This run uses the ASAP7 PDK with modified .lib files. The gates' delay, capacitance and power values were changed, so the results differ from those of the original ASAP7. The other PDK files (.lef, .gds, wire RC) are unchanged.

<file path="src/rtl/text_periph_pkg.sv">
// Shared constants, register map and UART state encoding for the text_periph peripheral.
package text_periph_pkg;

    localparam logic [3:0] OFS_DATA   = 4'h0;
    localparam logic [3:0] OFS_STATUS = 4'h1;
    localparam logic [3:0] OFS_DIV    = 4'h2;
    localparam logic [3:0] OFS_IRQEN  = 4'h3;

    localparam int ST_TX_FULL     = 0;
    localparam int ST_TX_EMPTY    = 1;
    localparam int ST_RX_NONEMPTY = 2;
    localparam int ST_RX_FULL     = 3;
    localparam int ST_TX_OVF      = 4;
    localparam int ST_RX_OVF      = 5;
    localparam int ST_TX_BUSY     = 6;
    localparam int ST_FRAME_ERR   = 7;

    localparam logic [15:0] DIV_MIN = 16'd3;

    typedef enum logic [1:0] {
        IDLE  = 2'd0,
        START = 2'd1,
        DATA  = 2'd2,
        STOP  = 2'd3
    } uart_state_t;

    function automatic logic [15:0] clamp_div(input logic [15:0] div);
        return (div < DIV_MIN) ? DIV_MIN : div;
    endfunction

endpackage

</file>
<file path="src/rtl/uart_fifo.sv">
// Synchronous 8-bit FIFO; a push to a full FIFO is accepted only when a pop happens in the same cycle.
module uart_fifo #(
    parameter int DEPTH = 16
) (
    input  logic                     i_cpu_clk,
    input  logic                     i_rst,
    input  logic                     push,
    input  logic                     pop,
    input  logic [7:0]               wr_data,
    output logic [7:0]               rd_data,
    output logic                     full,
    output logic                     empty,
    output logic [$clog2(DEPTH):0]   count
);

    localparam int PTR_W = $clog2(DEPTH);
    localparam int CNT_W = PTR_W + 1;
    localparam logic [CNT_W-1:0] FULL_CNT = CNT_W'(DEPTH);

    logic [7:0]       mem [DEPTH];
    logic [PTR_W-1:0] wr_ptr;
    logic [PTR_W-1:0] rd_ptr;
    logic             do_push;
    logic             do_pop;

    assign full    = (count == FULL_CNT);
    assign empty   = (count == '0);
    assign do_pop  = pop & ~empty;
    assign do_push = push & (~full | do_pop);
    assign rd_data = mem[rd_ptr];

    always_ff @(posedge i_cpu_clk) begin
        if (do_push) begin
            mem[wr_ptr] <= wr_data;
        end
    end

    // Pointers are exactly log2(DEPTH) wide so they wrap naturally.
    always_ff @(posedge i_cpu_clk or posedge i_rst) begin
        if (i_rst) begin
            wr_ptr <= '0;
            rd_ptr <= '0;
            count  <= '0;
        end else begin
            if (do_push) begin
                wr_ptr <= wr_ptr + 1'b1;
            end
            if (do_pop) begin
                rd_ptr <= rd_ptr + 1'b1;
            end
            case ({do_push, do_pop})
                2'b10:   count <= count + 1'b1;
                2'b01:   count <= count - 1'b1;
                default: count <= count;
            endcase
        end
    end

endmodule

</file>
<file path="src/rtl/text_periph.sv">
// Memory-mapped 8N1 UART text peripheral. Define TEXT_PERIPH_RX_EN to build the receive path
// (synchroniser, RX FSM, RX FIFO); without it the block is transmit-only.
module text_periph
    import text_periph_pkg::*;
#(
    parameter int               DATA_W        = 32,
    parameter logic [DATA_W-1:0] BASE_ADDR    = 32'hFFFF_FF00,
    parameter int               FIFO_DEPTH    = 16,
    parameter logic [15:0]      CLK_DIV_RESET = 16'd216
) (
    input  logic              i_rst,
    input  logic              i_cpu_clk,
    input  logic              i_bus_clk,
    input  logic              i_bus_we,
    input  logic [DATA_W-1:0] i_bus_addr,
    input  logic [DATA_W-1:0] i_bus_data,
    output logic [DATA_W-1:0] o_bus_data,
    output logic              o_bus_data_ready,
    output logic              o_uart_tx,
    input  logic              i_uart_rx,
    output logic              o_irq
);

    localparam int CNT_W = $clog2(FIFO_DEPTH) + 1;

    logic              bus_clk_q;
    logic              hit;
    logic              wr;
    logic              rd;
    logic [3:0]        ofs;
    logic [15:0]       divisor;
    logic [1:0]        irq_en;
    logic              tx_ovf;
    logic [7:0]        status;
    logic [15:0]       read_val;

    logic              tx_push_req;
    logic              tx_pop;
    logic [7:0]        tx_head;
    logic              tx_full;
    logic              tx_empty;
    logic [CNT_W-1:0]  tx_count;

    uart_state_t       tx_state, tx_state_n;
    logic [15:0]       tx_cnt, tx_cnt_n;
    logic [15:0]       tx_div, tx_div_n;
    logic [2:0]        tx_bit, tx_bit_n;
    logic [7:0]        tx_shreg, tx_shreg_n;
    logic              tx_line, tx_line_n;
    logic              tx_bit_end;
    logic              tx_load;
    logic              tx_busy;

    logic              rx_nonempty;
    logic              rx_full;
    logic              rx_ovf;
    logic              frame_err;
    logic [7:0]        rx_data;
    logic              unused_ok;

    assign ofs         = i_bus_addr[3:0];
    assign hit         = i_bus_clk & ~bus_clk_q
                       & (i_bus_addr[DATA_W-1:4] == BASE_ADDR[DATA_W-1:4]);
    assign wr          = hit & i_bus_we;
    assign rd          = hit & ~i_bus_we;
    assign tx_push_req = wr & (ofs == OFS_DATA);
    assign tx_busy     = (tx_state != IDLE);
    assign o_uart_tx   = tx_line;

    uart_fifo #(.DEPTH(FIFO_DEPTH)) u_tx_fifo (
        .i_cpu_clk (i_cpu_clk),
        .i_rst     (i_rst),
        .push      (tx_push_req),
        .pop       (tx_pop),
        .wr_data   (i_bus_data[7:0]),
        .rd_data   (tx_head),
        .full      (tx_full),
        .empty     (tx_empty),
        .count     (tx_count)
    );

    always_comb begin
        status                 = '0;
        status[ST_TX_FULL]     = tx_full;
        status[ST_TX_EMPTY]    = tx_empty;
        status[ST_RX_NONEMPTY] = rx_nonempty;
        status[ST_RX_FULL]     = rx_full;
        status[ST_TX_OVF]      = tx_ovf;
        status[ST_RX_OVF]      = rx_ovf;
        status[ST_TX_BUSY]     = tx_busy;
        status[ST_FRAME_ERR]   = frame_err;
    end

    always_comb begin
        read_val = '0;
        case (ofs)
            OFS_DATA:   read_val = {8'h00, rx_data};
            OFS_STATUS: read_val = {8'h00, status};
            OFS_DIV:    read_val = divisor;
            OFS_IRQEN:  read_val = {14'd0, irq_en};
            default:    read_val = '0;
        endcase
    end

    // Bus response, control registers and the TX overflow sticky bit; a set wins over a clear.
    always_ff @(posedge i_cpu_clk or posedge i_rst) begin
        if (i_rst) begin
            bus_clk_q        <= 1'b0;
            o_bus_data_ready <= 1'b0;
            o_bus_data       <= '0;
            divisor          <= CLK_DIV_RESET;
            irq_en           <= '0;
            tx_ovf           <= 1'b0;
            o_irq            <= 1'b0;
        end else begin
            bus_clk_q        <= i_bus_clk;
            o_bus_data_ready <= hit;
            if (rd) begin
                o_bus_data <= DATA_W'(read_val);
            end
            if (wr && ofs == OFS_DIV) begin
                divisor <= clamp_div(i_bus_data[15:0]);
            end
            if (wr && ofs == OFS_IRQEN) begin
                irq_en <= i_bus_data[1:0];
            end
            if (wr && ofs == OFS_STATUS && i_bus_data[ST_TX_OVF]) begin
                tx_ovf <= 1'b0;
            end
            if (tx_push_req && tx_full && !tx_pop) begin
                tx_ovf <= 1'b1;
            end
            o_irq <= (irq_en[0] & rx_nonempty) | (irq_en[1] & tx_empty & ~tx_busy);
        end
    end

    assign tx_bit_end = (tx_cnt == tx_div);
    assign tx_load    = ~tx_empty & ((tx_state == IDLE) | ((tx_state == STOP) & tx_bit_end));

    always_ff @(posedge i_cpu_clk or posedge i_rst) begin
        if (i_rst) begin
            tx_state <= IDLE;
            tx_cnt   <= '0;
            tx_div   <= '0;
            tx_bit   <= '0;
            tx_shreg <= '0;
            tx_line  <= 1'b1;
        end else begin
            tx_state <= tx_state_n;
            tx_cnt   <= tx_cnt_n;
            tx_div   <= tx_div_n;
            tx_bit   <= tx_bit_n;
            tx_shreg <= tx_shreg_n;
            tx_line  <= tx_line_n;
        end
    end

    always_comb begin
        tx_state_n = tx_state;
        tx_cnt_n   = tx_cnt + 16'd1;
        tx_div_n   = tx_div;
        tx_bit_n   = tx_bit;
        tx_shreg_n = tx_shreg;
        case (tx_state)
            IDLE: begin
                tx_cnt_n = '0;
                if (tx_load) begin
                    tx_state_n = START;
                    tx_shreg_n = tx_head;
                    tx_div_n   = divisor;
                end
            end
            START: begin
                if (tx_bit_end) begin
                    tx_cnt_n   = '0;
                    tx_bit_n   = '0;
                    tx_state_n = DATA;
                end
            end
            DATA: begin
                if (tx_bit_end) begin
                    tx_cnt_n = '0;
                    if (tx_bit == 3'd7) begin
                        tx_state_n = STOP;
                    end else begin
                        tx_bit_n   = tx_bit + 3'd1;
                        tx_shreg_n = {1'b0, tx_shreg[7:1]};
                    end
                end
            end
            STOP: begin
                if (tx_bit_end) begin
                    tx_cnt_n = '0;
                    if (tx_load) begin
                        tx_state_n = START;
                        tx_shreg_n = tx_head;
                        tx_div_n   = divisor;
                    end else begin
                        tx_state_n = IDLE;
                    end
                end
            end
            default: tx_state_n = IDLE;
        endcase
    end

    // The line is registered from the next state so it changes in step with the FSM and never glitches.
    always_comb begin
        tx_pop = tx_load;
        case (tx_state_n)
            START:   tx_line_n = 1'b0;
            DATA:    tx_line_n = tx_shreg_n[0];
            default: tx_line_n = 1'b1;
        endcase
    end

`ifdef TEXT_PERIPH_RX_EN
    logic              rx_meta;
    logic              rx_sync;
    logic              rx_prev;
    logic              rx_pop;
    logic              rx_push;
    logic              frame_set;
    logic [7:0]        rx_head;
    logic              rx_empty;
    logic [CNT_W-1:0]  rx_count;
    logic              rx_sample;
    logic [16:0]       rx_div_p1;

    uart_state_t       rx_state, rx_state_n;
    logic [15:0]       rx_cnt, rx_cnt_n;
    logic [15:0]       rx_div, rx_div_n;
    logic [2:0]        rx_bit, rx_bit_n;
    logic [7:0]        rx_shreg, rx_shreg_n;

    assign rx_pop      = rd & (ofs == OFS_DATA);
    assign rx_nonempty = ~rx_empty;
    assign rx_data     = rx_empty ? 8'h00 : rx_head;
    assign rx_div_p1   = {1'b0, rx_div} + 17'd1;
    assign rx_sample   = (rx_state == START) ? (rx_cnt == rx_div_p1[16:1]) : (rx_cnt == rx_div);
    assign unused_ok   = ^{tx_count, rx_count, i_bus_data[DATA_W-1:16]};

    uart_fifo #(.DEPTH(FIFO_DEPTH)) u_rx_fifo (
        .i_cpu_clk (i_cpu_clk),
        .i_rst     (i_rst),
        .push      (rx_push),
        .pop       (rx_pop),
        .wr_data   (rx_shreg),
        .rd_data   (rx_head),
        .full      (rx_full),
        .empty     (rx_empty),
        .count     (rx_count)
    );

    always_ff @(posedge i_cpu_clk or posedge i_rst) begin
        if (i_rst) begin
            rx_meta   <= 1'b1;
            rx_sync   <= 1'b1;
            rx_prev   <= 1'b1;
            rx_state  <= IDLE;
            rx_cnt    <= '0;
            rx_div    <= '0;
            rx_bit    <= '0;
            rx_shreg  <= '0;
            rx_ovf    <= 1'b0;
            frame_err <= 1'b0;
        end else begin
            rx_meta  <= i_uart_rx;
            rx_sync  <= rx_meta;
            rx_prev  <= rx_sync;
            rx_state <= rx_state_n;
            rx_cnt   <= rx_cnt_n;
            rx_div   <= rx_div_n;
            rx_bit   <= rx_bit_n;
            rx_shreg <= rx_shreg_n;
            if (wr && ofs == OFS_STATUS && i_bus_data[ST_RX_OVF]) begin
                rx_ovf <= 1'b0;
            end
            if (wr && ofs == OFS_STATUS && i_bus_data[ST_FRAME_ERR]) begin
                frame_err <= 1'b0;
            end
            if (rx_push && rx_full && !rx_pop) begin
                rx_ovf <= 1'b1;
            end
            if (frame_set) begin
                frame_err <= 1'b1;
            end
        end
    end

    always_comb begin
        rx_state_n = rx_state;
        rx_cnt_n   = rx_cnt + 16'd1;
        rx_div_n   = rx_div;
        rx_bit_n   = rx_bit;
        rx_shreg_n = rx_shreg;
        case (rx_state)
            IDLE: begin
                rx_cnt_n = '0;
                if (rx_prev && !rx_sync) begin
                    rx_state_n = START;
                    rx_div_n   = divisor;
                end
            end
            START: begin
                if (rx_sample) begin
                    rx_cnt_n   = '0;
                    rx_bit_n   = '0;
                    rx_state_n = rx_sync ? IDLE : DATA;
                end
            end
            DATA: begin
                if (rx_sample) begin
                    rx_cnt_n   = '0;
                    rx_shreg_n = {rx_sync, rx_shreg[7:1]};
                    if (rx_bit == 3'd7) begin
                        rx_state_n = STOP;
                    end else begin
                        rx_bit_n = rx_bit + 3'd1;
                    end
                end
            end
            STOP: begin
                if (rx_sample) begin
                    rx_cnt_n   = '0;
                    rx_state_n = IDLE;
                end
            end
            default: rx_state_n = IDLE;
        endcase
    end

    always_comb begin
        rx_push   = (rx_state == STOP) & rx_sample & rx_sync;
        frame_set = (rx_state == STOP) & rx_sample & ~rx_sync;
    end
`else
    assign rx_nonempty = 1'b0;
    assign rx_full     = 1'b0;
    assign rx_ovf      = 1'b0;
    assign frame_err   = 1'b0;
    assign rx_data     = 8'h00;
    assign unused_ok   = ^{tx_count, i_uart_rx, i_bus_data[DATA_W-1:16],
                           i_bus_data[ST_RX_OVF], i_bus_data[ST_FRAME_ERR]};
`endif

endmodule

</file>
<file path="config.mk">
export PLATFORM = asap7
export DESIGN_NAME = text_periph
export DESIGN_NICKNAME = d
export VERILOG_FILES = /design/src/rtl/text_periph_pkg.sv /design/src/rtl/uart_fifo.sv /design/src/rtl/text_periph.sv
export SDC_FILE = /design/constraint.sdc
export NUM_CORES = 1
export LEC_CHECK = 0
export BUFFER_PORTS_ARGS = -buffer_cell BUFx4_ASAP7_75t_R
export CORE_UTILIZATION = 65
export CORNER = TC
export CTS_CLUSTER_DIAMETER = 10
export DETAILED_ROUTE_END_ITERATION = 16
export MAX_ROUTING_LAYER = M5
export PLACE_DENSITY = 0.9
export RECOVER_POWER = 100
export SYNTH_ARGS = -nofsm -noshare
export SYNTH_HDL_FRONTEND = slang
export SYNTH_HIERARCHICAL = 1
export SYNTH_MINIMUM_KEEP_SIZE = 0
export SYNTH_SLANG_ARGS = --single-unit
export TC_NLDM_LIB_FILES = /design/modified/asap7sc7p5t_AO_RVT_TT_nldm_211120.lib /design/modified/asap7sc7p5t_INVBUF_RVT_TT_nldm_220122.lib /design/modified/asap7sc7p5t_OA_RVT_TT_nldm_211120.lib /design/modified/asap7sc7p5t_SIMPLE_RVT_TT_nldm_211120.lib /design/modified/asap7sc7p5t_SEQ_RVT_TT_nldm_220123.lib
</file>
<file path="constraint.sdc">
# times in ps, capacitances in fF
create_clock -name i_cpu_clk -period 1300 [get_ports i_cpu_clk]
set_input_delay 65 -clock i_cpu_clk [delete_from_list [all_inputs] [get_ports i_cpu_clk]]
set_output_delay 65 -clock i_cpu_clk [all_outputs]
set_load 2 [all_outputs]
</file>
<file path="asap7_excerpts/config.mk">
# Some lines of asap7/config.mk
# The design's config.mk overrides what is set with ?=.
export DONT_USE_CELLS          = *x1p*_ASAP7* *xp*_ASAP7*
export DONT_USE_CELLS          += SDF* ICG*
export IO_PLACER_H             ?= M4
export IO_PLACER_V             ?= M5
export MIN_ROUTING_LAYER       ?= M2
export MIN_CLK_ROUTING_LAYER   ?= M4
export MAX_ROUTING_LAYER       ?= M7
</file>
<file path="asap7_excerpts/tech.lef">
# Some lines of asap7/lef/asap7_tech_1x_201209.lef
LAYER M2
  TYPE ROUTING ;
  DIRECTION HORIZONTAL ;
  WIDTH 0.018 ;
  PITCH 0.045 0.036 ;
END M2
LAYER M3
  TYPE ROUTING ;
  DIRECTION VERTICAL ;
  PITCH 0.036 ;
  WIDTH 0.018 ;
END M3
LAYER M4
  TYPE ROUTING ;
  DIRECTION HORIZONTAL ;
  PITCH 0.048 ;
  WIDTH 0.024 ;
END M4
LAYER M5
  TYPE ROUTING ;
  DIRECTION VERTICAL ;
  PITCH 0.048 ;
  WIDTH 0.024 ;
END M5
LAYER M6
  TYPE ROUTING ;
  DIRECTION HORIZONTAL ;
  PITCH 0.064 ;
  WIDTH 0.032 ;
END M6
LAYER M7
  TYPE ROUTING ;
  DIRECTION VERTICAL ;
  PITCH 0.064 ;
  WIDTH 0.032 ;
  TYPE ROUTING ;
  DIRECTION VERTICAL ;
END M7
# Some lines of asap7/lef/asap7sc7p5t_28_R_1x_220121a.lef
SITE asap7sc7p5t
  CLASS CORE ;
  SIZE 0.054 BY 0.270 ;
END asap7sc7p5t
</file>
<file path="asap7_excerpts/setRC.tcl">
# Some lines of asap7/setRC.tcl
# kohm/um and fF/um, for estimates until the routed wires are extracted.
set_layer_rc -layer M2 -resistance 4.62311E-02 -capacitance 1.84542E-01
set_layer_rc -layer M3 -resistance 3.63251E-02 -capacitance 1.53955E-01
set_layer_rc -layer M4 -resistance 2.03083E-02 -capacitance 1.89434E-01
set_layer_rc -layer M5 -resistance 1.93005E-02 -capacitance 1.71593E-01
set_layer_rc -layer M6 -resistance 1.18619E-02 -capacitance 1.76146E-01
set_layer_rc -layer M7 -resistance 1.25311E-02 -capacitance 1.47030E-01
set_wire_rc -signal -resistance 3.23151E-02 -capacitance 1.73323E-01
set_wire_rc -clock -resistance 5.13971E-02 -capacitance 1.44549E-01
</file>
<file path="asap7_excerpts/modified/cells.lib">
/* modified .lib: these are not the original PDK's values */
/* An excerpt, not the whole library; the values are the modified ones that the flow read. Cells:
   for some kinds of gate, the type with the most instances after synthesis of run 1. Some cells of
   the worst setup path after layout of run 1 are included. Delay tables are given for some arcs of
   that path, cut to the rows and columns near its slews and loads. Where several tables fit an
   arc's edges, the slowest sets its delay; tables that set no delay on this path are left out. The
   other tables are samples, cut to their first index points. All files have the units and
   conditions of the first. Everything else is left out. */
/* /design/modified/asap7sc7p5t_AO_RVT_TT_nldm_211120.lib (modified) */
library (asap7sc7p5t_AO_RVT_TT_nldm_211120) {
  delay_model : table_lookup;
  capacitive_load_unit (1,ff);
  leakage_power_unit : "1pW";
  time_unit : "1ps";
  voltage_unit : "1V";
  nom_voltage : 0.7;
  lu_table_template (delay_template_7x7_x1) {
    variable_1 : input_net_transition;
    variable_2 : total_output_net_capacitance;
  }
  cell (AO21x1_ASAP7_75t_R) {
    area : 0.08748;
    leakage_power () {
      value : 63.0932;
    }
    pin (Y) {
      direction : output;
      function : "(A1 * A2) + (B)";
      timing () {
        related_pin : "A2";
        timing_sense : positive_unate;
        timing_type : combinational;
        cell_rise (delay_template_7x7_x1) {
          index_1 ("40, 80");
          index_2 ("0.72, 1.44, 2.88");
          values ( \
            "40.1222, 45.4792, 55.3164", \
            "48.9524, 54.3871, 64.139" \
          );
        }
      }
    }
    pin (A1) {
      direction : input;
      capacitance : 0.589387;
    }
    pin (A2) {
      direction : input;
      capacitance : 0.604221;
    }
    pin (B) {
      direction : input;
      capacitance : 0.604981;
    }
  }
}
/* /design/modified/asap7sc7p5t_INVBUF_RVT_TT_nldm_220122.lib (modified) */
library (asap7sc7p5t_INVBUF_RVT_TT_nldm_211120) {
  lu_table_template (delay_template_7x7_x1) {
    variable_1 : input_net_transition;
    variable_2 : total_output_net_capacitance;
  }
  cell (BUFx2_ASAP7_75t_R) {
    area : 0.0729;
    leakage_power () {
      value : 99.591;
    }
    pin (Y) {
      direction : output;
      function : "A";
      timing () {
        related_pin : "A";
        timing_sense : positive_unate;
        timing_type : combinational;
        cell_rise (delay_template_7x7_x1) {
          index_1 ("20, 40, 80");
          index_2 ("11.52, 23.04, 46.08, 92.16");
          values ( \
            "72.307, 110.74, 187.364, 340.43", \
            "81.7772, 120.112, 196.708, 349.801", \
            "94.4682, 132.894, 209.588, 362.621" \
          );
        }
      }
    }
    pin (A) {
      direction : input;
      capacitance : 0.699905;
    }
  }
  cell (INVx1_ASAP7_75t_R) {
    area : 0.04374;
    leakage_power () {
      value : 30.6953;
    }
    pin (Y) {
      direction : output;
      function : "!A";
      timing () {
        related_pin : "A";
        timing_sense : negative_unate;
        timing_type : combinational;
        cell_rise (delay_template_7x7_x1) {
          index_1 ("40, 80, 160");
          index_2 ("5.76, 11.52");
          values ( \
            "57.1455, 89.3936", \
            "77.677, 111.473", \
            "106.922, 151.723" \
          );
        }
      }
    }
    pin (A) {
      direction : input;
      capacitance : 0.551736;
    }
  }
}
/* /design/modified/asap7sc7p5t_OA_RVT_TT_nldm_211120.lib (modified) */
library (asap7sc7p5t_OA_RVT_TT_nldm_211120) {
  lu_table_template (delay_template_7x7_x1) {
    variable_1 : input_net_transition;
    variable_2 : total_output_net_capacitance;
  }
  power_lut_template (power_template_7x7_x1) {
    variable_1 : input_transition_time;
    variable_2 : total_output_net_capacitance;
  }
  cell (OA211x2_ASAP7_75t_R) {
    area : 0.11664;
    leakage_power () {
      value : 114.081;
    }
    pin (Y) {
      direction : output;
      function : "(A1 * B * C) + (A2 * B * C)";
      internal_power () {
        related_pin : "C";
        when : "(!A1 * A2 * B)";
        rise_power (power_template_7x7_x1) {
          index_1 ("5, 10");
          index_2 ("1.44, 2.88, 5.76");
          values ( \
            "0.213468, 0.220479, 0.229438", \
            "0.211232, 0.218402, 0.227976" \
          );
        }
      }
    }
    pin (A1) {
      direction : input;
      capacitance : 0.473449;
    }
    pin (A2) {
      direction : input;
      capacitance : 0.501401;
    }
    pin (B) {
      direction : input;
      capacitance : 0.381998;
    }
    pin (C) {
      direction : input;
      capacitance : 0.39232;
    }
  }
  cell (OAI21x1_ASAP7_75t_R) {
    area : 0.11664;
    pin (Y) {
      direction : output;
      function : "(!A1 * !A2) + (!B)";
      timing () {
        related_pin : "A2";
        timing_sense : negative_unate;
        timing_type : combinational;
        cell_fall (delay_template_7x7_x1) {
          index_1 ("80, 160, 320");
          index_2 ("1.44, 2.88, 5.76");
          values ( \
            "23.7061, 30.6113, 42.1581", \
            "30.3034, 39.7249, 54.6826", \
            "38.4847, 51.2726, 71.4652" \
          );
        }
      }
    }
    pin (A1) {
      direction : input;
      capacitance : 1.07903;
    }
    pin (A2) {
      direction : input;
      capacitance : 0.923922;
    }
    pin (B) {
      direction : input;
      capacitance : 1.21317;
    }
  }
}
/* /design/modified/asap7sc7p5t_SIMPLE_RVT_TT_nldm_211120.lib (modified) */
library (asap7sc7p5t_SIMPLE_RVT_TT_nldm_211120) {
  lu_table_template (delay_template_7x7_x1) {
    variable_1 : input_net_transition;
    variable_2 : total_output_net_capacitance;
  }
  power_lut_template (power_template_7x7_x1) {
    variable_1 : input_transition_time;
    variable_2 : total_output_net_capacitance;
  }
  cell (AND3x1_ASAP7_75t_R) {
    area : 0.08748;
    leakage_power () {
      value : 63.4788;
    }
    pin (Y) {
      direction : output;
      function : "(A * B * C)";
    }
    pin (A) {
      direction : input;
      capacitance : 0.60155;
    }
    pin (B) {
      direction : input;
      capacitance : 0.564075;
    }
    pin (C) {
      direction : input;
      capacitance : 0.563336;
    }
  }
  cell (AND4x1_ASAP7_75t_R) {
    area : 0.10206;
    pin (Y) {
      direction : output;
      function : "(A * B * C * D)";
      timing () {
        related_pin : "A";
        timing_sense : positive_unate;
        timing_type : combinational;
        cell_rise (delay_template_7x7_x1) {
          index_1 ("20, 40");
          index_2 ("0.72, 1.44");
          values ( \
            "35.6, 40.4772", \
            "41.7077, 46.659" \
          );
        }
      }
    }
    pin (A) {
      direction : input;
      capacitance : 0.606512;
    }
    pin (B) {
      direction : input;
      capacitance : 0.563571;
    }
    pin (C) {
      direction : input;
      capacitance : 0.56029;
    }
    pin (D) {
      direction : input;
      capacitance : 0.579135;
    }
  }
  cell (FAx1_ASAP7_75t_R) {
    area : 0.20412;
    leakage_power () {
      value : 114.582;
    }
    pin (CON) {
      direction : output;
      function : "(!A * !B) + (!A * !CI) + (!B * !CI)";
      timing () {
        related_pin : "A";
        timing_sense : negative_unate;
        timing_type : combinational;
        cell_rise (delay_template_7x7_x1) {
          index_1 ("5, 10, 20");
          index_2 ("0.72, 1.44, 2.88");
          values ( \
            "30.504, 39.4522, 57.2508", \
            "33.0449, 42.0785, 59.8553", \
            "37.5915, 46.6138, 64.4614" \
          );
        }
      }
    }
    pin (SN) {
      direction : output;
      function : "(A * B * !CI) + (A * !B * CI) + (!A * B * CI) + (!A * !B * !CI)";
    }
    pin (A) {
      direction : input;
      capacitance : 2.11927;
    }
    pin (B) {
      direction : input;
      capacitance : 2.31618;
    }
    pin (CI) {
      direction : input;
      capacitance : 1.73357;
    }
  }
  cell (NAND2x1_ASAP7_75t_R) {
    area : 0.08748;
    leakage_power () {
      value : 65.6896;
    }
    pin (Y) {
      direction : output;
      function : "(!A) + (!B)";
      timing () {
        related_pin : "A";
        timing_sense : negative_unate;
        timing_type : combinational;
        cell_rise (delay_template_7x7_x1) {
          index_1 ("5, 10");
          index_2 ("0.72, 1.44");
          values ( \
            "11.5186, 14.8088", \
            "13.4227, 16.8209" \
          );
        }
      }
      internal_power () {
        related_pin : "B";
        rise_power (power_template_7x7_x1) {
          index_1 ("5, 10");
          index_2 ("0.72, 1.44, 2.88");
          values ( \
            "0.232674, 0.24193, 0.249426", \
            "0.22352, 0.230772, 0.23916" \
          );
        }
      }
    }
    pin (A) {
      direction : input;
      capacitance : 0.881263;
    }
    pin (B) {
      direction : input;
      capacitance : 0.881395;
    }
  }
  cell (NOR2x1_ASAP7_75t_R) {
    area : 0.08748;
    leakage_power () {
      value : 53.3408;
    }
    pin (Y) {
      direction : output;
      function : "(!A * !B)";
      timing () {
        related_pin : "B";
        timing_sense : negative_unate;
        timing_type : combinational;
        cell_fall (delay_template_7x7_x1) {
          index_1 ("80, 160");
          index_2 ("2.88, 5.76, 11.52, 23.04");
          values ( \
            "62.4858, 86.6906, 124.096, 190.538", \
            "84.1792, 117.641, 167.495, 242.016" \
          );
        }
      }
    }
    pin (A) {
      direction : input;
      capacitance : 1.08147;
    }
    pin (B) {
      direction : input;
      capacitance : 1.09855;
    }
  }
  cell (OR4x1_ASAP7_75t_R) {
    area : 0.10206;
    leakage_power () {
      value : 38.1956;
    }
    pin (Y) {
      direction : output;
      function : "(A) + (B) + (C) + (D)";
      timing () {
        related_pin : "A";
        timing_sense : positive_unate;
        timing_type : combinational;
        cell_rise (delay_template_7x7_x1) {
          index_1 ("5, 10, 20");
          index_2 ("0.72, 1.44, 2.88");
          values ( \
            "18.3552, 22.5246, 30.4439", \
            "20.6603, 24.8099, 32.7366", \
            "24.6246, 28.7766, 36.7136" \
          );
        }
      }
    }
    pin (A) {
      direction : input;
      capacitance : 0.554443;
    }
    pin (B) {
      direction : input;
      capacitance : 0.513225;
    }
    pin (C) {
      direction : input;
      capacitance : 0.509433;
    }
    pin (D) {
      direction : input;
      capacitance : 0.527526;
    }
  }
  cell (TIEHIx1_ASAP7_75t_R) {
    area : 0.04374;
    leakage_power () {
      value : 0.429648;
    }
    pin (H) {
      direction : output;
      function : "1";
    }
  }
  cell (XNOR2x2_ASAP7_75t_R) {
    area : 0.16038;
    leakage_power () {
      value : 160.845;
    }
    pin (Y) {
      direction : output;
      function : "(A * B) + (!A * !B)";
      timing () {
        related_pin : "A";
        timing_sense : negative_unate;
        timing_type : combinational;
        when : "!B";
        cell_rise (delay_template_7x7_x1) {
          index_1 ("40, 80, 160");
          index_2 ("1.44, 2.88");
          values ( \
            "73.0725, 79.6372", \
            "84.3939, 90.9359", \
            "99.9773, 106.538" \
          );
        }
      }
    }
    pin (A) {
      direction : input;
      capacitance : 0.992108;
    }
    pin (B) {
      direction : input;
      capacitance : 0.959155;
    }
  }
}
/* /design/modified/asap7sc7p5t_SEQ_RVT_TT_nldm_220123.lib (modified) */
library (asap7sc7p5t_SEQ_RVT_TT_nldm_220123) {
  lu_table_template (delay_template_7x7) {
    variable_1 : input_net_transition;
    variable_2 : total_output_net_capacitance;
  }
  power_lut_template (passive_power_template_7x1) {
    variable_1 : input_transition_time;
  }
  cell (DFFASRHQNx1_ASAP7_75t_R) {
    area : 0.37908;
    pin (QN) {
      direction : output;
      function : "IQN";
      timing () {
        related_pin : "CLK";
        timing_sense : non_unate;
        timing_type : rising_edge;
        cell_fall (delay_template_7x7) {
          index_1 ("20, 40");
          index_2 ("2.88, 5.76");
          values ( \
            "104.844, 124.32", \
            "113.062, 132.544" \
          );
        }
      }
    }
    pin (CLK) {
      direction : input;
      capacitance : 0.495302;
    }
    pin (D) {
      direction : input;
      capacitance : 0.600997;
    }
    pin (RESETN) {
      direction : input;
      capacitance : 0.791575;
    }
    pin (SETN) {
      direction : input;
      capacitance : 1.15501;
    }
    ff (IQN,IQNN) {
      clear : "!SETN";
      clocked_on : "CLK";
      next_state : "!D";
      preset : "!RESETN";
    }
  }
  cell (DFFHQNx1_ASAP7_75t_R) {
    area : 0.2916;
    leakage_power () {
      value : 153.924;
    }
    pin (QN) {
      direction : output;
      function : "IQN";
    }
    pin (CLK) {
      direction : input;
      capacitance : 0.507968;
      internal_power () {
        when : "(!D * !QN)";
        fall_power (passive_power_template_7x1) {
          index_1 ("5, 10");
          values ( \
            "0.80911, 0.804271" \
          );
        }
      }
    }
    pin (D) {
      direction : input;
      capacitance : 0.59794;
    }
    ff (IQN,IQNN) {
      clocked_on : "CLK";
      next_state : "!D";
    }
  }
}
</file>
Results with the modified .lib:
# Word level (Yosys, flattened, before mapping)
# Memory sizes are Yosys's and may differ from the RTL's.
# Cells that the tools add are included.
[word_totals]
reg_bits = 97
ram_bits = 128
in_bits = 69
out_inout_bits = 35
elab_cells = 110
memories = 1
[mem_list]
columns = ["name", "depth", "word_bits", "read_ports", "rd_ports_with_merged_regs", "write_ports", "line_no", "text"]
rows = [
  ["u_tx_fifo.mem", 16, 8, 1, 0, 1, "uart_fifo.sv:20", "logic [7:0] mem [DEPTH];"],
]
[classes]
addsub = 6
magnitude_cmp = 1
n_eq_ne = 18
mux = 29
n_bitwise = 18
reduce_logical = 20
[ops]
columns = ["cell", "n"]
rows = [
  ["2-to-1 mux 16 bit", 4],
  ["one-hot mux 16 bit (2 select lines)", 2],
  ["one-hot mux 16 bit (3 select lines)", 1],
  ["2-to-1 mux 8 bit", 4],
  ["== test 28 bit, second input constant", 1],
  ["one-hot mux 8 bit (3 select lines)", 1],
  ["adder 16 x 1 -> 16 bit, second input constant", 1],
  ["== test 16 bit", 1],
  ["< comparator 16 x 2 -> 1 bit, second input constant", 1],
  ["AND 1 bit", 11],
  ["2-to-1 mux 2 bit", 5],
  ["one-hot mux 5 bit (2 select lines)", 1],
  ["nonzero test 2 bit", 5],
  ["2-to-1 mux 3 bit", 3],
  ["adder 4 x 1 -> 4 bit, second input constant", 2],
  ["== test 2 bit, second input constant", 4],
  ["== test 4 x 2 -> 1 bit, second input constant", 2],
  ["inequality test 2 bit, second input constant", 4],
  ["one-hot mux 2 bit (4 select lines)", 1],
  ["AND reduction 4 bit", 2],
  ["== test 2 x 1 -> 1 bit, second input constant", 3],
  ["logical AND 1 bit", 6],
  ["one-hot mux 3 bit (2 select lines)", 1],
  ["adder 5 x 1 -> 5 bit, second input constant", 1],
  ["other kinds (16)", 25],
]

# Longest topological paths before layout
# Gate-level depths: netlist of run 1.
[depth]
ltp_word = 9
mapped_depth = 16
mapped_depth_nobuf = 16

# Cells and area by module
# The synthesis of run 1 kept the hierarchy.
[modules_own_cells]
columns = ["mod", "n_inst", "cells_each", "area_each_um2", "seq_area_each_um2"]
rows = [
  ["uart_fifo", 1, 815, 102.789, 42.253],
  ["text_periph", 1, 419, 64.473, 31.843],
]

# Least setup slack after synthesis of run 1
# No wires, ideal clock.
[synth_timing]
path_type = "reg2reg"
from = "reg tx_cnt[0]"
to = "reg u_tx_fifo.count[3]"
setup_ps = 41.3
arrival_time_ps = 840.1
required_ps = 1258.7
path_slack_ps = 418.6
path_stages_with_launch = 17
path_buffers = 0
synth_period_minus_slack_ps = 881.4
path_cell_list = "DFFASRHQNx1 > XNOR2x2 > AND4x1 > AND5x2 > AND4x1 > OAI21x1 > INVx2 > INVx1 > OR3x1 > INVx1 > FAx1 > INVx1 > FAx1 > INVx1 > OR3x1 > AND2x2 > AO221x1"
[synth_between]
elab_chain_len = 9
word_cells_on_any_way = 11
classes_between = "eq/ne: 3; mux: 1; bitwise: 6; reduce/logical: 1"
[synth_rtl]
columns = ["element", "line_no", "text"]
rows = [
  ["start, declared", "text_periph.sv:45", "logic [15:0] tx_cnt, tx_cnt_n;"],
  ["start signal, assigned", "text_periph.sv:150", "tx_cnt <= tx_cnt_n;"],
  ["== test 16 bit *", "text_periph.sv:137", "assign tx_bit_end = (tx_cnt == tx_div);"],
  ["AND 1 bit *", "text_periph.sv:138", "assign tx_load = ~tx_empty & ((tx_state == IDLE) | ((tx_state == STOP) & tx_bit_end));"],
  ["OR 1 bit *", "text_periph.sv:138", ""],
  ["AND 1 bit *", "text_periph.sv:138", ""],
  ["named net tx_load", "text_periph.sv:51", "logic tx_load;"],
  ["AND 1 bit *", "uart_fifo.sv:28", "assign do_pop = pop & ~empty;"],
  ["OR 1 bit", "uart_fifo.sv:29", "assign do_push = push & (~full | do_pop);"],
  ["AND 1 bit", "uart_fifo.sv:29", ""],
  ["== test 2 x 1 -> 1 bit or == test 2 bit (tied branches)", "uart_fifo.sv:51", "case ({do_push, do_pop})"],
  ["one-hot mux 5 bit (2 select lines) or nonzero test 2 bit (tied branches)", "-", ""],
  ["end signal, assigned", "uart_fifo.sv:52", "2'b10: count <= count + 1'b1;"],
  ["end signal, assigned", "uart_fifo.sv:53", "2'b01: count <= count - 1'b1;"],
  ["end signal, assigned", "uart_fifo.sv:54", "default: count <= count;"],
  ["end, declared", "uart_fifo.sv:13", "output logic [$clog2(DEPTH):0] count"],
]
# The timed path passes the listed nets; every way through them passes the cells marked *.
# A chain may end at the register's enable or synchronous reset.

# Worst setup path after layout of run 1
[layout_timing]
from = "reg tx_cnt[0]"
to = "mem u_tx_fifo.mem[10][3]"
[layout_between]
elab_chain_len = 9
[layout_rtl]
columns = ["element", "line_no", "text"]
rows = [
  ["== test 16 bit", "text_periph.sv:137", ""],
  ["AND 1 bit", "text_periph.sv:138", ""],
  ["OR 1 bit", "text_periph.sv:138", ""],
  ["AND 1 bit", "text_periph.sv:138", ""],
  ["named net tx_load", "text_periph.sv:51", ""],
  ["AND 1 bit", "uart_fifo.sv:28", ""],
  ["OR 1 bit", "uart_fifo.sv:29", ""],
  ["AND 1 bit", "uart_fifo.sv:29", ""],
  ["2-to-1 mux 1 bit", "uart_fifo.sv:33", "if (do_push) begin"],
  ["2-to-1 mux 1 bit (not written as such)", "uart_fifo.sv:34", "mem[wr_ptr] <= wr_data;"],
  ["end, declared", "uart_fifo.sv:20", ""],
]
# The timed path passes the listed nets, and every way through them passes these cells.

# Use of the excerpt's cells after synthesis of run 1
[synth_cells_by_type]
columns = ["cell", "n", "area_um2"]
rows = [
  ["INVx1", 158, 6.911],
  ["DFFHQNx1", 128, 37.325],
  ["NAND2x1", 126, 11.022],
  ["DFFASRHQNx1", 97, 36.771],
  ["OA211x2", 89, 10.381],
  ["AND3x1", 79, 6.911],
  ["BUFx2", 78, 5.686],
  ["AO21x1", 77, 6.736],
  ["OR4x1", 46, 4.695],
  ["XNOR2x2", 21, 3.368],
  ["OAI21x1", 19, 2.216],
  ["AND4x1", 19, 1.939],
  ["NOR2x1", 11, 0.962],
  ["FAx1", 2, 0.408],
  ["TIEHIx1", 2, 0.087],
  ["other types (27)", 282, 31.843],
  ["all cells", 1234, 167.262],
]

# Slew, load and delay along the final worst setup path of run 1
# Extracted parasitics: loads include the wires, and delays are computed at the effective capacitance, not at the whole load.
[layout_launch]
path_type = "reg2reg"
launch_clock_arrival_ps = 186.6
[layout_arcs]
columns = ["cell", "arc", "edge_in_out", "input_wire_delay_ps", "input_transition_ps", "load_fF", "cell_delay_ps", "t_out_ps"]
rows = [
  ["DFFASRHQNx1", "CLK to QN", "rise to fall", 0.0, 32.6, 5.43, 127.0, 313.6],
  ["XNOR2x2", "A to Y", "fall to rise", 0.6, 81.5, 0.94, 82.4, 396.6],
  ["AND4x1", "A to Y", "rise to rise", 0.1, 23.3, 0.73, 36.6, 433.3],
  ["AND5x1", "A to Y", "rise to rise", 0.1, 17.1, 6.80, 72.7, 506.1],
  ["AND4x1", "D to Y", "rise to rise", 1.2, 83.4, 15.27, 117.0, 624.3],
  ["OAI21x1", "A2 to Y", "rise to fall", 2.9, 174.5, 1.44, 31.0, 658.2],
  ["INVx1", "A to Y", "fall to rise", 0.1, 47.8, 6.20, 63.1, 721.5],
  ["NOR2x1", "B to Y", "rise to fall", 1.1, 91.1, 8.81, 110.9, 833.4],
  ["AOI211x1", "A2 to Y", "fall to rise", 1.4, 143.2, 0.83, 43.5, 878.4],
  ["BUFx2", "A to Y", "rise to rise", 0.1, 70.4, 45.18, 185.5, 1063.9],
  ["AND2x2", "B to Y", "rise to rise", 33.4, 384.3, 6.40, 85.2, 1182.6],
  ["AO21x1", "A2 to Y", "rise to rise", 1.6, 47.2, 0.80, 42.3, 1226.5],
]
[layout_path_end]
arrival_time_ps = 1226.5
required_ps = 1454.6
path_slack_ps = 228.1

Results with the modified .lib:
==> results of run 1 <==
sequential cells by signal (all words and copies together) (netlist names), 3 cells and up:
name / flops
u_tx_fifo/wr_ptr: 4
divisor: 16
tx_div: 16
u_tx_fifo/rd_ptr: 4
u_tx_fifo/count: 5
tx_bit: 3
tx_shreg: 8
u_tx_fifo/mem: 128
o_bus_data: 16
tx_cnt: 16
layout make-up:
cell class / count / area share
Timing Repair Buffer: 154 / 0.0715
Sequential cell: 225 / 0.396
Clock buffer: 26 / 0.0238
Multi-Input combinational cell: 758 / 0.423
Inverter: 159 / 0.0372
Tie cell: 113 / 0.0264
Tap cell: 118 / 0.0184
Clock inverter: 12 / 0.00382
logic make-up (layout without fill, tap and decap cells):
kind of cell,Yosys count,after routing,share of synthesized area
compound gates,356,356,0.237
xor+xnor,28,28,0.0268
simple gates,372,372,0.208
buf+inv,248,351,0.0818
flops,225,225,0.443
fa+ha+maj,2,2,0.00244
other cells,3,113,0.000785
metrics by stage:
stage	area, sq um	utilization
after floorplan	172	-
after global placement	177	0.695
after detailed placement	177	0.695
after CTS	188	0.737
after global routing	187	0.735
final	187	0.735
power breakdown:
group          internal [mW]  switching [mW]  leakage (nW)
clock network         0.0959          0.0763          4.83
registers              0.255       0.0000159          30.6
logic                0.00868          0.0104          80.7
critical path: cells and delay by family, from the launching register on:
family                 cells  cell delay [ps]
XOR/XNOR                   1               82
AO/OA/AOI/OAI              3              117
AND/OR/NAND/NOR            5              422
flip-flops                 1              127
buffers and inverters      2              249
how the worst max path moves through the flow:
stage / to / slack [ps] / depth (start not counted)
after floorplan: u_tx_fifo/count[3] / 419 / 16
after global placement: u_tx_fifo/count[3] / 338 / 16
after detailed placement: u_tx_fifo/count[3] / 321 / 16
after CTS: u_tx_fifo/count[3] / 319 / 16
after global routing: u_tx_fifo/mem[10][1] / 203 / 11
final: u_tx_fifo/mem[10][3] / 228 / 11
placed cells by master, fill, tap and decap left out, types with 13 or more instances in the layout:
master / n
TIEHIx1: 97
DFFASRHQNx1: 97
TIELOx1: 16
BUFx8: 20
AOI21x1: 55
AO21x1: 77
AO21x2: 13
XNOR2x2: 21
AND3x1: 79
INVx1: 164
AND2x2: 25
AND4x1: 19
OA211x2: 89
OAI21x1: 19
OR4x1: 46
DFFHQNx1: 128
OA21x2: 68
OR3x1: 34
NAND2x1: 126
BUFx2: 81
BUFx4: 73
routing by layer:
layer / wire length [microns] / vias to the layer above / global-route usage
M1: - / 4541 / -
M2: 1180 / 6593 / 0.311
M3: 1860 / 1128 / 0.284
M4: 487 / 160 / 0.0291
M5: 144 / 0 / 0.0349
M6: 0 / 0 / -
M7: 0 / - / -
what timing repair did:
item,4_1_cts,5_1_grt
gates resized for setup,0,0
hold buffers,75,0
endpoints found under the hold margin,226,0
==> impl_metrics.toml, run 1 <==
[place]
dp_cells = 1452
gp_congestion = 0.654
dp_hpwl_microns = 2260
io_buffers = 70
dpl_worst_slack_ps = 321

[critical_path]
r2r_start = "tx_cnt[0]"
critPathMostFrequentCell = "AND4x1"
max_stage_delay_ps = 186
worstSetupStartpoint = "tx_cnt[0]"
worst_r2r_path_depth = 11
cp-start-kind = "flop"
slowest_stage = "BUFx2"
r2r-end = "u_tx_fifo/mem[10][3]"
arrival_ps = 1227
cp-end-kind = "flop"
crit_fanout = 36
crit_path_cell_trace = "XNOR2x2, AND4x1, AND5x1, AND4x1, OAI21x1, INVx1, NOR2x1, AOI211x1, BUFx2, AND2x2, AO21x1"
cp_data_required_time_ps = 1455
r2r_setup_slack_ps = 228
worstSetupPathType = "flop to flop"

[clock_tree]
cts_setup_buffers = 0
clock-sinks = 225
clk_pin_slew_ps = 33
root_buffer = "BUFx4"
clock_latency_ps = 188
numCtsBuffers = 23
h-tree-depth = 1
clockBufferDepth = 3
cts_tree = "done"

[min_path]
min_to = "divisor[8]"
min_path_cells = 5
min_path_type = "input port to flop"
holdCritStartpoint = "i_bus_data[8]"

[floorplan]
die_h_microns = 18.0
start_util = 0.657
dieArea_sq_um = 325
fp.dieW_microns = 18.0
core_sq_um = 255
io_pins = 104
num_rows = 59

[global_route]
grt_max_degree = 85
grt_pass1_wl_microns = 5740
grt_overflow = 0
grt_pass1_vias = 11000
grt.total_usage = 0.176

[final_layout]
multi_input_area_sq_um = 79.1
seq_area_sq_um = 74.1
n_antenna_cell = 0
final_cells = 1565
fin_nets = 1505
areaGrowthSynthToFinish_pct = 11.9
nFillCells = 1151
layout-drive-gt1-share = 0.301

[logic_synthesis]
synth.most_common_cell = "INVx1"
synth_largest_area_cell = "DFFHQNx1"
yosysSeqAreaShare = 0.443
post_synth_num_cell_types = 42
synth_area_per_cell_sq_um = 0.136
synth-seq-cells = 225
syn_inst = 1234
yosys.area.top_type_share = 0.223
netlist_top_cells_count = "INVx1 (158), DFFHQNx1 (128), NAND2x1 (126), DFFASRHQNx1 (97), OA211x2 (89)"
synth_area_sq_um = 167
synth.area.top_cells = "DFFHQNx1 (22%), DFFASRHQNx1 (22%), NAND2x1 (6.6%)"
yosys_warnings = 33
async_reset_ff_frac = 0.431
synth_ff_type = "DFFHQNx1"

[timing]
slew_violations = 172
setup_ws_ps = 228
hold_viol = 0
slew_headroom = -1.11
max_freq_mhz = 933
fin_tns_setup_ps = 0
setup_viol = 0
fin_skew_ps = 19.3
tightest_slew_ps = 675
rsz0062_at_grt = "false"
timing.hold.ws_ps = 8.93
period_needed_ps = 1072
min_period_over_period = 0.825

[status]
outcome = "finished with violations"
violations = "capacitance limit, slew limit"

[route]
wire_per_inst_microns = 2.35
viasPerCell = 7.94
dr.pass1.iters = 4
vias = 12400
ant_nets = 0
drt_iter0_markers = 445
drcViolationCount = 0
drt_wl_total_microns = 3670

[power]
power_density_mw_per_mm2 = 2390
power_uw = 447
vdd.ir_drop.worst_uv = 1660
p_leak_nw = 116

[flow_run]
drv_cap = 1
Note: power is estimated with default switching activity, not from simulation.
==> run 2, diff against run 1 <==
--- a/config.mk
+++ b/config.mk
@@ -6,12 +6,12 @@
 export NUM_CORES = 1
 export LEC_CHECK = 0
 export BUFFER_PORTS_ARGS = -buffer_cell BUFx4_ASAP7_75t_R
-export CORE_UTILIZATION = 65
+export CORE_UTILIZATION = 55
 export CORNER = TC
 export CTS_CLUSTER_DIAMETER = 10
 export DETAILED_ROUTE_END_ITERATION = 16
 export MAX_ROUTING_LAYER = M5
-export PLACE_DENSITY = 0.9
+export PLACE_DENSITY = 0.82
 export RECOVER_POWER = 100
 export SYNTH_ARGS = -nofsm -noshare
 export SYNTH_HDL_FRONTEND = slang
==> constraint.sdc (replaced) <==
# times in ps, capacitances in fF
create_clock -name i_cpu_clk -period 970 [get_ports i_cpu_clk]
set_input_delay 48.5 -clock i_cpu_clk [delete_from_list [all_inputs] [get_ports i_cpu_clk]]
set_output_delay 48.5 -clock i_cpu_clk [all_outputs]
set_load 2 [all_outputs]
Results with the modified .lib:
==> run 2 against run 1 <==
The flow finishes with violations (slew limit). Combinational power up 41%. Critical path depth up 5. Via count down 0.90%. Final cell count up 1.7%. Non-clock buffer count up 19. Utilization down 11 points. Critical path type unchanged. Largest power group unchanged.
==> impl_metrics.toml, run 2 (synthesized netlist as in run 1, its figures left out) <==
[route]
ant_nets = 0
viasPerCell = 7.73
drt_wl_total_microns = 3700
vias = 12300
drt_iter0_markers = 445
drcViolationCount = 0
dr.pass1.iters = 4
wire_per_inst_microns = 2.33

[timing]
period_needed_ps = 902
slew_headroom = -0.742
max_freq_mhz = 1110
hold_viol = 0
rsz0062_at_grt = "false"
fin_skew_ps = 15.8
slew_violations = 137
tightest_slew_ps = 557
min_period_over_period = 0.930
setup_viol = 0
fin_tns_setup_ps = 0

[final_layout]
largest_register = "u_tx_fifo/mem"
final_common_cell = "INVx1"
mostFrequentLayoutCells = "INVx1 (163), DFFHQNx1 (128), NAND2x1 (126)"
nFillCells = 1430
layout-drive-gt1-share = 0.311
seq_area_sq_um = 74.1
n_antenna_cell = 0
largest_reg_flops = 128
fin_nets = 1524
areaGrowthSynthToFinish_pct = 12.8
multi_input_area_sq_um = 79.3
final_cells = 1592

[floorplan]
start_util = 0.557
fp.dieW_microns = 19.4
io_pins = 104
num_rows = 64
die_h_microns = 19.4
dieArea_sq_um = 378
core_sq_um = 300

[global_route]
grt_overflow = 0
grt_pass1_vias = 10900
grt_max_degree = 84
grt_pass1_wl_microns = 5730
grt.total_usage = 0.151

[critical_path]
arrival_ps = 1056
cp_data_required_time_ps = 1124
crit_fanout = 9
crit_path_cell_trace = "XNOR2x2, AND4x1, AND5x2, AND4x1, OAI21x1, INVx2, INVx1, OR3x1, INVx1, FAx1, INVx1, FAx1, INVx1, OR3x1, AND2x2, AO221x1"
slowest_stage = "DFFASRHQNx1"
cp-end-kind = "flop"
cp_num_buf_inv = 5
max_stage_delay_ps = 128
timing.critical_path.max_delay_family = "simple AND/OR/NAND/NOR gates"
cp-start-kind = "flop"
worstSetupPathType = "flop to flop"
critPathMostFrequentCell = "INVx1"

[place]
io_buffers = 70
dp_cells = 1467
gp_congestion = 0.647
dp_hpwl_microns = 2310

[clock_tree]
clock-sinks = 225
clockBufferDepth = 3
h-tree-depth = 1
root_buffer = "BUFx4"
cts_tree = "done"
clock_latency_ps = 184
cts_setup_buffers = 0
clk_pin_slew_ps = 31
numCtsBuffers = 23

[power]
p_comb_frac = 0.046
p_leak_nw = 117
power_density_mw_per_mm2 = 3110
vdd.ir_drop.worst_uv = 1290
p_sw_uw = 112
clock_power_share = 0.371
swShare = 0.191
p_seq_frac = 0.583
internal-power_uw = 475

[status]
outcome = "finished with violations"
violations = "slew limit"

[min_path]
min_path_type = "input port to flop"

[flow_run]
drv_cap = 0
run 2: worst register-to-register path, stage by stage, from the launching register on:
cell         delay [ps]
DFFASRHQNx1         128
XNOR2x2              82
AND4x1               39
AND5x2               54
AND4x1               52
OAI21x1              20
INVx2                38
INVx1                49
OR3x1                66
INVx1                48
FAx1                 55
INVx1                52
FAx1                 61
INVx1                36
OR3x1                32
AND2x2               25
AO221x1              38
run 2: layer usage:
layer | global-route usage | routed length (microns)
M2 | 0.272 | 1260
M7 | - | 0
M5 | 0.0232 | 109
M4 | 0.0220 | 457
M3 | 0.245 | 1880
M6 | - | 0
run 2: repair_timing:
action | CTS | global route
hold buffers | 89 | 0
hold endpoints to repair | 232 | 0
endpoints found under the setup margin | 0 | 0
run 2: worst paths after layout:
kind | start | endpoint | slack, ps | depth (start not counted)
hold reg to reg | o_bus_data[14] | o_bus_data[14] | 78 | 1
setup / recovery | tx_cnt[0] | u_tx_fifo/count[3] | 68 | 16
max in group asynchronous | i_rst | o_uart_tx | 681 | 7
setup reg to reg | tx_cnt[0] | u_tx_fifo/count[3] | 68 | 16
hold / removal | i_bus_addr[1] | o_bus_data[0] | 9 | 6
min in group asynchronous | i_rst | divisor[3] | 38 | 6
run 2: final cells by class:
cell class                      count  share of cell area
Timing Repair Buffer              173              0.0784
Clock buffer                       26              0.0223
Tie cell                          113              0.0262
Tap cell                          128              0.0198
Multi-Input combinational cell    758               0.420
Sequential cell                   225               0.393
Clock inverter                     10             0.00301
Inverter                          159              0.0370
run 2: per-stage QoR:
stage               utilization  hold slack, ps  area (sq um)  setup slack (ps)  power (mW)
detailed placement        0.591            74.5           178              77.3       0.376
CTS                       0.629            2.36           189              70.2       0.587
finish                    0.628            8.74           189              68.0       0.587
global route              0.628            2.17           189              34.4       0.597
floorplan                     -            33.5           172              88.6       0.367
global placement          0.591            74.3           178              94.2       0.376
run 2: power by group through the flow:
stage,Clock [mW],Sequential (mW),Combinational [mW]
3_5_place_dp,0,0.356,0.0192
5_1_grt,0.226,0.342,0.0280
2_1_floorplan,0,0.357,0.0101
6_report,0.218,0.342,0.0270
4_1_cts,0.218,0.342,0.0268
3_3_place_gp,0,0.356,0.0192
